<file path="config.mk">
export PLATFORM = ihp-sg13g2
export DESIGN_NAME = cpld_crc8_serial
export DESIGN_NICKNAME = d
export VERILOG_FILES = /design/src/rtl/cpld_crc_pkg.sv /design/src/rtl/cpld_crc8_step.sv /design/src/rtl/cpld_crc8_serial.sv
export SDC_FILE = /design/constraint.sdc
export NUM_CORES = 1
export LEC_CHECK = 0
export BUFFER_PORTS_ARGS = -buffer_cell sg13g2_buf_2
export CAP_MARGIN = 20
export CORE_MARGIN = 20
export CORE_UTILIZATION = 31
export DETAILED_ROUTE_END_ITERATION = 12
export PLACE_DENSITY = 0.46
export SETUP_SLACK_MARGIN = 0.4
export SLEW_MARGIN = 15
export SYNTH_ARGS = -nofsm -noshare
export SYNTH_HDL_FRONTEND = slang
export SYNTH_HIERARCHICAL = 1
export SYNTH_SLANG_ARGS = --single-unit
</file>
<file path="constraint.sdc">
create_clock -name CLK -period 1.45 [get_ports CLK]
set_input_delay 0.145 -clock CLK [delete_from_list [all_inputs] [get_ports CLK]]
set_output_delay 0.145 -clock CLK [all_outputs]
set_load 0.005 [all_outputs]
</file>
<file path="src/rtl/cpld_crc_pkg.sv">
// Shared state encoding, default polynomial/seed and a reference single-bit CRC-8 step.
// Optional checker ports on the top are enabled by defining CPLD_CRC8_CHECK_EN.
package cpld_crc_pkg;

  typedef enum logic [1:0] {
    ST_IDLE  = 2'd0,
    ST_ACCUM = 2'd1,
    ST_HOLD  = 2'd2
  } state_t;

  localparam logic [7:0] POLY_DEFAULT = 8'h07;
  localparam logic [7:0] INIT_DEFAULT = 8'h00;

  function automatic logic [7:0] crc8_step(input logic [7:0] crc, input logic d,
                                           input logic [7:0] poly);
    return {crc[6:0], 1'b0} ^ ((d ^ crc[7]) ? poly : 8'h00);
  endfunction

endpackage

</file>
<file path="src/rtl/cpld_crc8_step.sv">
// Combinational single-bit CRC-8 update; every polynomial tap is a three-input XOR
// of the shifted bit, the incoming data bit and the register MSB.
module cpld_crc8_step #(
  parameter logic [7:0] POLY = 8'h07
) (
  input  logic [7:0] crc,
  input  logic       d,
  output logic [7:0] crc_next
);

  logic [7:0] shifted;

  assign shifted = {crc[6:0], 1'b0};

  for (genvar gi = 0; gi < 8; gi++) begin : g_bit
    if (POLY[gi]) begin : g_tap
      assign crc_next[gi] = shifted[gi] ^ d ^ crc[7];
    end else begin : g_pass
      assign crc_next[gi] = shifted[gi];
    end
  end

endmodule

</file>
<file path="src/rtl/cpld_crc8_serial.sv">
// Serial CRC-8 accumulator with frame bit-length counter and valid/ack result hold.
// Define CPLD_CRC8_CHECK_EN to add the EXP compare input and registered ERR flag.
module cpld_crc8_serial
  import cpld_crc_pkg::*;
#(
  parameter logic [7:0] POLY = POLY_DEFAULT,
  parameter logic [7:0] INIT = INIT_DEFAULT,
  parameter int         LENW = 12
) (
  input  logic            CLK,
  input  logic            RSTN,
  input  logic            D0,
  input  logic            DV,
  input  logic            SOF,
  input  logic            EOF,
  output logic            RDY,
  output logic [7:0]      Q,
  output logic            QV,
  input  logic            QACK,
  output logic [LENW-1:0] LEN,
  output logic            LENOVF
`ifdef CPLD_CRC8_CHECK_EN
  ,
  input  logic [7:0]      EXP,
  output logic            ERR
`endif
);

  localparam logic [LENW-1:0] LEN_ONE = LENW'(1);
  localparam logic [LENW-1:0] LEN_MAX = '1;

  state_t          state_reg, state_next;
  logic [7:0]      crc_reg, crc_next;
  logic [7:0]      q_reg, q_next;
  logic [LENW-1:0] len_reg, len_next;
  logic            ovf_reg, ovf_next;
  logic [7:0]      step_in, step_out;

  // A SOF bit always starts from the seed, whether from IDLE or aborting a frame.
  assign step_in = SOF ? INIT : crc_reg;

  cpld_crc8_step #(.POLY(POLY)) u_step (
    .crc      (step_in),
    .d        (D0),
    .crc_next (step_out)
  );

  always_ff @(posedge CLK or negedge RSTN) begin
    if (!RSTN) begin
      state_reg <= ST_IDLE;
      crc_reg   <= INIT;
      q_reg     <= 8'h00;
      len_reg   <= '0;
      ovf_reg   <= 1'b0;
    end else begin
      state_reg <= state_next;
      crc_reg   <= crc_next;
      q_reg     <= q_next;
      len_reg   <= len_next;
      ovf_reg   <= ovf_next;
    end
  end

  always_comb begin
    state_next = state_reg;
    crc_next   = crc_reg;
    q_next     = q_reg;
    len_next   = len_reg;
    ovf_next   = ovf_reg;
    case (state_reg)
      ST_IDLE: begin
        if (DV && SOF) begin
          crc_next = step_out;
          len_next = LEN_ONE;
          ovf_next = 1'b0;
          if (EOF) begin
            state_next = ST_HOLD;
            q_next     = step_out;
          end else begin
            state_next = ST_ACCUM;
          end
        end
      end
      ST_ACCUM: begin
        if (DV) begin
          crc_next = step_out;
          if (SOF) begin
            len_next = LEN_ONE;
            ovf_next = 1'b0;
          end else if (len_reg == LEN_MAX) begin
            ovf_next = 1'b1;
          end else begin
            len_next = len_reg + LEN_ONE;
          end
          if (EOF) begin
            state_next = ST_HOLD;
            q_next     = step_out;
          end
        end
      end
      ST_HOLD: begin
        if (QACK) begin
          state_next = ST_IDLE;
        end
      end
      default: state_next = ST_IDLE;
    endcase
  end

  assign RDY    = (state_reg != ST_HOLD);
  assign QV     = (state_reg == ST_HOLD);
  assign Q      = q_reg;
  assign LEN    = len_reg;
  assign LENOVF = ovf_reg;

`ifdef CPLD_CRC8_CHECK_EN
  logic err_reg;

  always_ff @(posedge CLK or negedge RSTN) begin
    if (!RSTN) begin
      err_reg <= 1'b0;
    end else if (state_reg != ST_HOLD && state_next == ST_HOLD) begin
      err_reg <= (step_out != EXP);
    end else if (state_reg == ST_HOLD && QACK) begin
      err_reg <= 1'b0;
    end
  end

  assign ERR = err_reg;
`endif

endmodule

</file>
* Word level (Yosys, flattened, before mapping)
Cells that the tools add are included.
** Storage, ports and cells
- Flip-flop bits (word level) :: 31
- Input bits :: 7
- Word-level logic and storage cells :: 52
** Operators by class
- $add $sub $neg :: 1
- Eq/ne operators :: 10
- Mux-type cells :: 24
- Bitwise gates (word level) :: 5
- Reductions and logical operators :: 7
** Operators by type and width (number)
- $mux W12 :: 4
- $mux W8 :: 6
- $pmux W8 S2 :: 2
- $pmux W12 S2 :: 1
- $add A12 B1 Y12 const B :: 1
- $eq A12 B12 Y1 const B :: 1
- $reduce_and A4 Y1 :: 3
- $mux W2 :: 5
- $ne A2 B2 Y1 const B :: 4
- $ne A3 B3 Y1 const B :: 2
- $pmux W2 S3 :: 1
- $xor A1 B1 Y1 :: 5
- $mux W1 :: 4
- $reduce_and A3 Y1 :: 1
- $eq A2 B1 Y1 const B :: 1
- $eq A2 B2 Y1 const B :: 1
- $logic_not A2 Y1 :: 1
- $ne A2 B1 Y1 const B :: 1
- $pmux W1 S2 :: 1
- $reduce_bool A2 Y1 :: 1
- $logic_and A1 B1 Y1 :: 1

* Depth between registers and ports, before layout
Gate-level depths: netlist of the first run.
- Depth in word-level cells :: 6
- Mapped depth :: 6
- Depth with buffers taken out :: 4

* Cells and area by module
The synthesis of the first run kept the hierarchy.
** Modules (own cells, without submodules)
- cpld_crc8_serial :: instances 1, cells an instance 151, area an instance 2852.0 um2, seq. area each 1518.7 um2
- cpld_crc8_step :: instances 1, cells an instance 9, area an instance 85.3 um2, seq. area each 0.0 um2

* Least setup slack after synthesis of the first run
No wires, ideal clock.
- Kind :: reg2reg
- From :: register len_reg[4] (netlist: LEN[4])
- To :: register len_reg[10] (netlist: LEN[10])
- Library setup time :: 116 ps
- Arrival :: 961 ps
- Data required time :: 1334 ps
- Path slack :: 372 ps
- Stages on the path, launching flop included :: 7
- Path buffers :: 2
- Cell sequence :: dfrbpq_1 and3_1 buf_8 nand4_1 buf_4 a221oi_1 or3_1
** On the way
- Cells in the longest elaborated chain, start to end :: 5
- Elaborated cells between the ends (all ways) :: 8
** Ends and longest elaborated chain
- from (decl) :: line cpld_crc8_serial.sv:35 : logic [LENW-1:0] len_reg, len_next;
- from (signal assigned) :: line cpld_crc8_serial.sv:59 : len_reg <= len_next;
- $add A12 B1 Y12 :: line cpld_crc8_serial.sv:93 : len_next = len_reg + LEN_ONE;
- $mux W12 :: line cpld_crc8_serial.sv:90 : end else if (len_reg == LEN_MAX) begin
- $mux W12 :: line cpld_crc8_serial.sv:87 : if (SOF) begin
- $mux W12 :: line cpld_crc8_serial.sv:85 : if (DV) begin
- $pmux W12 S2 :: line cpld_crc8_serial.sv:70 : case (state_reg)
Parallel ways exist; a longest one is shown, timed or not. The select of a mux whose other input is x is not followed.
A chain may end at the register's enable or synchronous reset.

* Worst setup path after layout of the first run
- From :: register len_reg[3] (netlist: LEN[3])
- To :: register len_reg[1] (netlist: LEN[1])
** On the way
- Cells in the longest elaborated chain, start to end :: 3
** Ends and longest elaborated chain (line)
- $eq A12 B12 Y1 :: cpld_crc8_serial.sv:90
- $ne A3 B3 Y1 (no line)
- $reduce_and A4 Y1 (no line)
Every way passes these cells.

==> results of run 1 <==
## cell type report
| type | instances | area [um^2] | area share |
|---|---|---|---|
| Clock buffer | 15 | 174.2 | 0.04979 |
| Timing Repair Buffer | 59 | 506.2 | 0.1447 |
| Inverter | 17 | 92.53 | 0.02645 |
| Clock inverter | 1 | 5.443 | 0.001556 |
| Multi-Input combinational cell | 99 | 1183 | 0.3382 |
| Sequential cell | 31 | 1537 | 0.4393 |
## power by group through the flow
| stage | combinational (mW) | sequential (mW) | clock [mW] |
|---|---|---|---|
| 3_5_place_dp | 0.381 | 1.52 | 0 |
| 5_1_grt | 0.474 | 1.51 | 0.554 |
| 3_3_place_gp | 0.380 | 1.51 | 0 |
| 2_1_floorplan | 0.229 | 1.50 | 0 |
| 4_1_cts | 0.427 | 1.50 | 0.520 |
| 6_report | 0.428 | 1.49 | 0.501 |
## layer usage
metal,routed length (um),vias up
Metal5,0,-
Metal4,63,0
Metal3,2797,18
Metal2,3247,625
Metal1,-,705
## kinds of logic (layout without fill, tap and decap cells)
| family | after synthesis | in the layout | synth area share |
|---|---|---|---|
| AO/OA/AOI/OAI | 22 | 22 | 0.08023 |
| AND/OR/NAND/NOR | 57 | 57 | 0.1977 |
| flip-flops | 31 | 31 | 0.5170 |
| XOR/XNOR | 3 | 3 | 0.01483 |
| buffers and inverters | 30 | 92 | 0.08524 |
| multiplexers | 17 | 17 | 0.1050 |
## cell usage in the layout (no fill, tap or decap), drive strengths merged, types with 3 or more instances in the layout
cell type | synthesis | layout
nor2 | 3 | 3
xnor2 | 3 | 3
and4 | 3 | 3
mux2 | 17 | 17
nand4 | 8 | 8
a21oi | 9 | 9
dfrbpq | 31 | 31
or3 | 3 | 3
and2 | 3 | 3
nand3 | 9 | 9
nor2b | 10 | 10
nand3b | 3 | 3
nand2 | 7 | 7
a22oi | 6 | 6
and3 | 5 | 5
buf | 13 | 74
inv | 17 | 18
a221oi | 4 | 4
## worst min path at each step
| stage | to | slack, ns | cells past startpoint |
|---|---|---|---|
| after floorplan | state_reg[1] | 0.23 | 1 |
| after CTS | state_reg[1] | 0.06 | 2 |
| final | state_reg[1] | 0.07 | 2 |
| after global routing | state_reg[1] | 0.06 | 2 |
| after detailed placement | state_reg[1] | 0.30 | 2 |
| after global placement | state_reg[1] | 0.30 | 2 |
## through the flow
step                      utilization  power (mW)
after floorplan                     -       1.729
after CTS                      0.3768       2.442
final                          0.3818       2.422
after global placement         0.3436       1.892
after detailed placement       0.3436       1.897
after global routing           0.3818       2.535
## repair_timing
item	CTS	global route
endpoints found under the setup margin	29	17
pin swaps	6	9
resized for setup	19	5
setup buffers	11	5
==> qor.csv, run 1 <==
metric,value,unit
status,completed,
crit_type,register to register,
cts_tree,built,
gp_congestion,0.5047,
cts.path.max_buffers,2,
yosysTopAreaCell,dfrbpq_1,
htree_num_levels,3,
yosys.area.top_type_share,0.5170,
numCtsBuffers,9,
grt_pass1_wl,9604,um
place_inst,190,
crit_slowest_cell,and4_2,
use_metal2,0.1170,
ctsRootBufferMaster,buf_4,
worst_r2r_startpoint,LEN[3],
cp_num_buf_inv,1,
dr.pass1.iters,4,
synth_most_common_cell,dfrbpq_1,
grt_overflow,0,
clock_sinks,31,
p_int,1.932,mW
finalSetupTns,0,ns
drt.antenna.violating_nets,0,
ff2ff_setup_slack,0.40,ns
yosys-top-cells-count,"dfrbpq_1, inv_1, mux2_1",
grt_pass1_vias,1440,
yosysUniqueCellTypes,27,
postSynthAreaPerCell,18.36,um^2
synth_seq_cells,31,
switching_power,0.4897,mW
tapCellCount,0,
period_share,0.7247,
setup_slack,0.3992,ns
setup_violations,0,
yosys-top-cells-area,"dfrbpq_1, mux2_1, inv_1",
metal3_usage,0.07415,
cp.required,1.54,ns
hold_viol,0,
clk_latency,0.22,ns
critPathMaxStageDelay,0.20,ns
crit_end,LEN[1],
final_cells,222,
vias_per_cell,6.072,
critPathLaunchType,register,
clkPwrFrac,0.207,
cts_hold_buf,0,
drv_slew,0,
grt_busiest_layer,Metal2,
switching_share,0.2022,
p_seq_frac,0.616,
pin_count,30,
clk_pin_slew,0.04,ns
p_leak,368.1,nW
die_h,137.3,um
die_w,137.3,um
wl_per_cell,27.51,um
cp_max_fo,7,
critPathLaunch,LEN[3],
hold_slack,0.06858,ns
finalInstanceArea,3498,um^2
r2r_cells,5,
power_density,692.4,nW/um^2
grt_max_degree,9,
core,9163,um^2
vias,1348,
syn_area,2938,um^2
endpoint_kind,register,
cp.depth,5,
reg2reg_to,LEN[1],
hold_path.class,input pin to register,
synth.net_count,167,
dpl.hpwl,4343,um
largest_register_ffs,12,
fill_cells,590,
drv_fanout,0,
grt.total_usage,0.04646,
antenna_found_initial,0,
drt_wl_total,6108,um
nets,224,
dieArea,18860,um^2
syn-instance-count,160,
drc,0,
min_period,1.051,ns
slew_headroom,0.9040,
rows,25,
portBuffers,29,
syn2layout_area_growth,19.09,%
cp_top_family,simple AND/OR/NAND/NOR gates,
finClkSkew,0.005086,ns
yosys_warnings,4,
placedInstanceArea,3148,um^2
ys.flop_type,dfrbpq_1,
max_clock_freq,0.9517,GHz
drt-initial-drc-count,62,
max_cap_violations,0,
combPwrFrac,0.177,
grt_setup_unrepaired,true,
diodes,0,
place_ws,0.2027,ns
arrival,1.14,ns
ir_drop,3.218,mV
grt_use_metal4,0,
initial_utilization,0.3206,
path_cells,and4_2 > nand4_1 > buf_2 > a21o_2 > a22oi_1,
ys_seq_area_frac,0.5170,
drive_above_1_share,0.2973,
worst_slew_pin_slew,0.2407,ns
hold_path.startpoint,QACK,
(Power assumes the default switching activity.)
==> inputs of run 2 (changes only) <==
--- a/config.mk
+++ b/config.mk
@@ -5,12 +5,13 @@
 export SDC_FILE = /design/constraint.sdc
 export NUM_CORES = 1
 export LEC_CHECK = 0
+export ABC_AREA = 1
 export BUFFER_PORTS_ARGS = -buffer_cell sg13g2_buf_2
 export CAP_MARGIN = 20
 export CORE_MARGIN = 20
 export CORE_UTILIZATION = 31
 export DETAILED_ROUTE_END_ITERATION = 12
-export PLACE_DENSITY = 0.46
+export PLACE_DENSITY = 0.48
 export SETUP_SLACK_MARGIN = 0.4
 export SLEW_MARGIN = 15
 export SYNTH_ARGS = -nofsm -noshare
==> constraint.sdc (replaced) <==
create_clock -name CLK -period 0.9 [get_ports CLK]
set_input_delay 0.09 -clock CLK [delete_from_list [all_inputs] [get_ports CLK]]
set_output_delay 0.09 -clock CLK [all_outputs]
set_load 0.005 [all_outputs]
==> run 2 against run 1 <==
  * The flow now finishes with violations (setup timing)
  * Final area rose by 23%
  * Setup slack got worse by 0.75 ns
  * Register-to-register slack got worse by 0.75 ns
  * Wire length fell by 2.9%
  * Largest power group unchanged
  * Critical path type unchanged
  * Highest routed layer unchanged
  * Final cell count rose by 32%
  * Synthesized cell count rose by 16%
  * Via count rose by 10%
  * Critical endpoint is now LEN[6]
  * Hold slack got worse by 0.058 ns
  * First-iteration DRC count fell by 40%
==> qor.csv, run 2 <==
metric,value,unit
status,finished with violations,
violations,setup timing,
layout_commonest_cell,buf_1,
drv_slew,0,
numCtsBuffers,9,
cts_tree,built,
ir_drop,12.94,mV
ys.flop_type,dfrbpq_1,
synth_seq_cells,31,
dpl.hpwl,4238,um
syn2layout_area_growth,51.08,%
syn-instance-count,186,
drt_wl_total,5931,um
p_leak,298.2,nW
power_density,829.2,nW/um^2
largest_register_ffs,12,
yosysUniqueCellTypes,20,
nets,294,
multi_input_area,1150,um^2
vias_per_cell,5.086,
pin_count,30,
yosys.area.top_type_share,0.5311,
yosysTopAreaCell,dfrbpq_1,
hold_path.class,input pin to register,
min_period,1.248,ns
portBuffers,29,
dr.pass1.iters,4,
hold_viol,0,
slew_headroom,0.9078,
drv_fanout,0,
worst_r2r_startpoint,LEN[2],
clock_sinks,31,
synth_most_common_cell,nand2_1,
hold_slack,0.01012,ns
rows,24,
wl_per_cell,20.31,um
max_cap_violations,0,
postSynthAreaPerCell,15.37,um^2
period_share,1.386,
clk_pin_slew,0.04,ns
ys_seq_area_frac,0.5311,
diodes,0,
fill_cells,547,
synth.net_count,193,
die_h,136.0,um
core,8666,um^2
grt_setup_unrepaired,true,
dieArea,18510,um^2
grt_overflow,0,
htree_num_levels,3,
finalSetupTns,-4.089,ns
die_w,136.0,um
finClkSkew,0.005934,ns
grt_pass1_vias,1591,
place_ws,-0.3276,ns
ctsRootBufferMaster,buf_4,
critPathLaunchType,register,
cp_max_fo,4,
hold_path.startpoint,QACK,
cts.path.max_buffers,2,
grt_max_degree,9,
endpoint_kind,register,
grt.total_usage,0.04774,
initial_utilization,0.3300,
worst_slew_pin_slew,0.2311,ns
drt-initial-drc-count,37,
setup_slack,-0.3476,ns
final_util,0.4985,
drive_above_1_share,0.3630,
gp_congestion,0.4837,
mostFrequentLayoutCells,"buf_1, buf_2, nand2_1",
finalInstanceArea,4320,um^2
syn_area,2859,um^2
setup_violations,14,
antenna_found_initial,0,
yosys-top-cells-area,"dfrbpq_1, nand2_1, nand3_1",
placedInstanceArea,3460,um^2
tapCellCount,0,
yosys_warnings,4,
cp.required,1.01,ns
critPathLaunch,LEN[2],
drt.antenna.violating_nets,0,
crit_type,register to register,
max_clock_freq,0.8015,GHz
grt_pass1_wl,9468,um
clk_latency,0.22,ns
drc,0,
ff_latch_area,1542,um^2
arrival,1.36,ns
vias,1485,
yosys-top-cells-count,"nand2_1, dfrbpq_1, inv_1",
-- run 2: worst max-delay path: stages (launching register included) --
cell	delay (ns)
dfrbpq_2	0.19
inv_1	0.04
nor3_2	0.10
buf_1	0.09
buf_1	0.07
buf_1	0.06
buf_1	0.06
buf_1	0.11
nand3_1	0.12
xnor2_1	0.10
nand4_1	0.13
nand2_1	0.05
-- run 2: cell families after synthesis --
logic type             share of synthesized area
flip-flops                                0.5311
AND/OR/NAND/NOR                           0.2582
AO/OA/AOI/OAI                            0.07297
XOR/XNOR                                 0.03553
multiplexers                             0.01269
buffers and inverters                    0.08947
-- run 2: layout make-up --
cell class              instances  share of cell area
clock inverters                 1            0.001260
multi-input cells             117              0.2663
inverters                      25             0.03444
clock buffers                  15             0.04032
flip-flops and latches         31              0.3570
repair buffers                103              0.3007
-- run 2: path summary, 6_finish.rpt --
kind / cells after the start / endpoint / slack [ns]
worst max-delay path: 11 / LEN[6] / -0.35
worst min-delay path: 2 / state_reg[1] / 0.01
worst max register to register: 11 / LEN[6] / -0.35
worst min register to register: 2 / crc_reg[6] / 0.29
max in group asynchronous: 2 / LEN[5] / 0.50
min in group asynchronous: 1 / crc_reg[1] / 0.10
-- run 2: layer usage --
metal,up-vias,GRT usage,wire (um)
Metal2,646,0.1199,3345
Metal1,835,-,-
Metal4,0,0,18
Metal3,4,0.07620,2567
Metal5,-,0,0
-- run 2: timing repair --
| item | 4_1_cts | 5_1_grt |
|---|---|---|
| setup endpoints to repair | 54 | 54 |
| hold endpoints to repair | 1 | 1 |
| setup buffers | 20 | 7 |
| gates resized for setup | 37 | 29 |
| pin swaps | 8 | 4 |
-- run 2: stage by stage --
stage	power, mW	cells
5_1_grt	3.757	292
3_5_place_dp	2.645	249
3_3_place_gp	2.642	249
6_report	3.582	292
2_1_floorplan	2.440	186
4_1_cts	3.562	285
-- run 2: where the power goes --
part           internal (mW)  switching, mW  total, mW
combinational          0.338          0.269      0.608
clock                  0.443          0.361      0.805
sequential              2.11         0.0567       2.17
total                   2.89          0.687       3.58
==> inputs of run 3 (changes only) <==
--- a/config.mk
+++ b/config.mk
@@ -11,7 +11,7 @@
 export CORE_MARGIN = 20
 export CORE_UTILIZATION = 31
 export DETAILED_ROUTE_END_ITERATION = 12
-export PLACE_DENSITY = 0.48
+export HOLD_SLACK_MARGIN = 0.06
 export SETUP_SLACK_MARGIN = 0.4
 export SLEW_MARGIN = 15
 export SYNTH_ARGS = -nofsm -noshare
==> run 3 against run 2 <==
  * The run still ends with setup timing unresolved
  * Non-clock buffer count rose by 11
  * First-iteration DRC count increased by 73%
  * Final area shrank 0.55%
  * Via count increased by 1.6%
  * Core utilization decreased by 0.27 points
  * Clock power barely moved
  * Maximum frequency fell by 1.1%
  * Die area unchanged
  * Setup slack worse by 0.014 ns
  * Critical path type unchanged
  * Critical endpoint is now LENOVF
  * Largest power group unchanged
  * Highest routed layer unchanged
==> qor.csv, run 3 (synthesized netlist as in run 2, its figures left out) <==
metric,value,unit
status,finished with violations,
violations,setup timing,
critPathLaunchType,register,
grt_pass1_vias,1621,
antenna_found_initial,0,
p_leak,297.9,nW
crit_type,register to register,
diodes,0,
grt_max_degree,9,
drt-initial-drc-count,64,
drv_slew,0,
cts_tree,built,
nets,305,
path_cells,inv_2 > nor3_2 > nand4_1 > nor3_2 > buf_1 > buf_8 > nand2_2 > nor2b_2 > nand3_1 > a21oi_1,
dpl.hpwl,4315,um
drt_wl_total,6181,um
ir_drop,7.364,mV
hold_slack,0.01008,ns
core,8666,um^2
power_density,837.3,nW/um^2
setup_slack,-0.3621,ns
numCtsBuffers,9,
critPathMaxStageDelay,0.19,ns
ctsRootBufferMaster,buf_4,
crit_slowest_cell,dfrbpq_2,
max_cap_violations,0,
period_share,1.402,
tapCellCount,0,
dieArea,18510,um^2
syn2layout_area_growth,50.25,%
hold_path.class,input pin to register,
cp_max_fo,4,
crit_top_cell,nor3_2,
rows,24,
drive_above_1_share,0.3729,
cp_num_buf_inv,3,
slew_headroom,0.9252,
die_w,136.0,um
cts.path.max_buffers,2,
grt_pass1_wl,9640,um
layout_commonest_cell,buf_1,
finClkSkew,0.007115,ns
drv_fanout,0,
min_period,1.262,ns
setup_violations,16,
placedInstanceArea,3436,um^2
drt.antenna.violating_nets,0,
cp_top_family,simple AND/OR/NAND/NOR gates,
endpoint_kind,register,
grt_setup_unrepaired,true,
vias_per_cell,4.980,
fill_cells,540,
cp.required,1.00,ns
largest_register_ffs,12,
clk_pin_slew,0.04,ns
vias,1509,
mostFrequentLayoutCells,"buf_1, buf_2, nand2_1",
dr.pass1.iters,4,
grt_overflow,0,
worst_slew_pin_slew,0.1875,ns
clock_sinks,31,
finalInstanceArea,4297,um^2
clk_latency,0.23,ns
max_clock_freq,0.7923,GHz
drc,0,
hold_viol,0,
wl_per_cell,20.40,um
htree_num_levels,3,
gp_congestion,0.4895,
die_h,136.0,um
pin_count,30,
initial_utilization,0.3300,
arrival,1.36,ns
grt.total_usage,0.04881,
portBuffers,29,
[run 3: what timing repair did]
item	4_1_cts	5_1_grt
endpoints found under the hold margin	2	2
setup buffers	26	10
resized for setup	50	21
pin swaps	12	8
endpoints found under the setup margin	54	54
[run 3: area by class of cell]
cell class / instances / area [um^2] / share of cell area
sequential: 31 / 1540 / 0.3585
clock inverter: 1 / 5.443 / 0.001267
inverter: 25 / 154.2 / 0.03590
timing repair buffer: 114 / 1263 / 0.2939
clock buffer: 15 / 174.2 / 0.04054
multi-input combinational: 117 / 1159 / 0.2698
[run 3: metal layers]
layer	vias to the layer above	wire length (um)	track usage
Metal5	-	0	0
Metal4	0	70	0
Metal3	16	2598	0.07934
Metal2	635	3511	0.1207
Metal1	858	-	-
[run 3: power by group]
| group | switching (mW) | internal, mW | total [mW] |
|---|---|---|---|
| combinational | 0.286 | 0.339 | 0.626 |
| sequential | 0.0559 | 2.11 | 2.17 |
| clock | 0.361 | 0.443 | 0.804 |
| total | 0.703 | 2.89 | 3.60 |
[run 3: metrics by stage]
step / power, mW / instances / TNS [ns] / setup slack (ns) / util
6_report: 3.597 / 303 / -4.278 / -0.3621 / 0.4958
5_1_grt: 3.772 / 303 / -6.544 / -0.4848 / 0.4958
4_1_cts: 3.589 / 293 / -3.824 / -0.3059 / 0.4715
3_5_place_dp: 2.638 / 251 / -4.054 / -0.2971 / 0.3966
3_3_place_gp: 2.624 / 251 / -3.527 / -0.2855 / 0.3966
2_1_floorplan: 2.440 / 186 / -5.147 / -0.4213 / -
[run 3: final timing paths]
kind                       slack (ns)        from  depth (start not counted)      endpoint
max in group asynchronous        0.54        RSTN                          2        LEN[7]
hold reg to reg                  0.29  crc_reg[1]                          2    crc_reg[1]
setup reg to reg                -0.36      LEN[3]                         10        LENOVF
hold / removal                   0.01        QACK                          2  state_reg[1]
setup / recovery                -0.36      LEN[3]                         10        LENOVF
min in group asynchronous        0.10        RSTN                          1          Q[1]
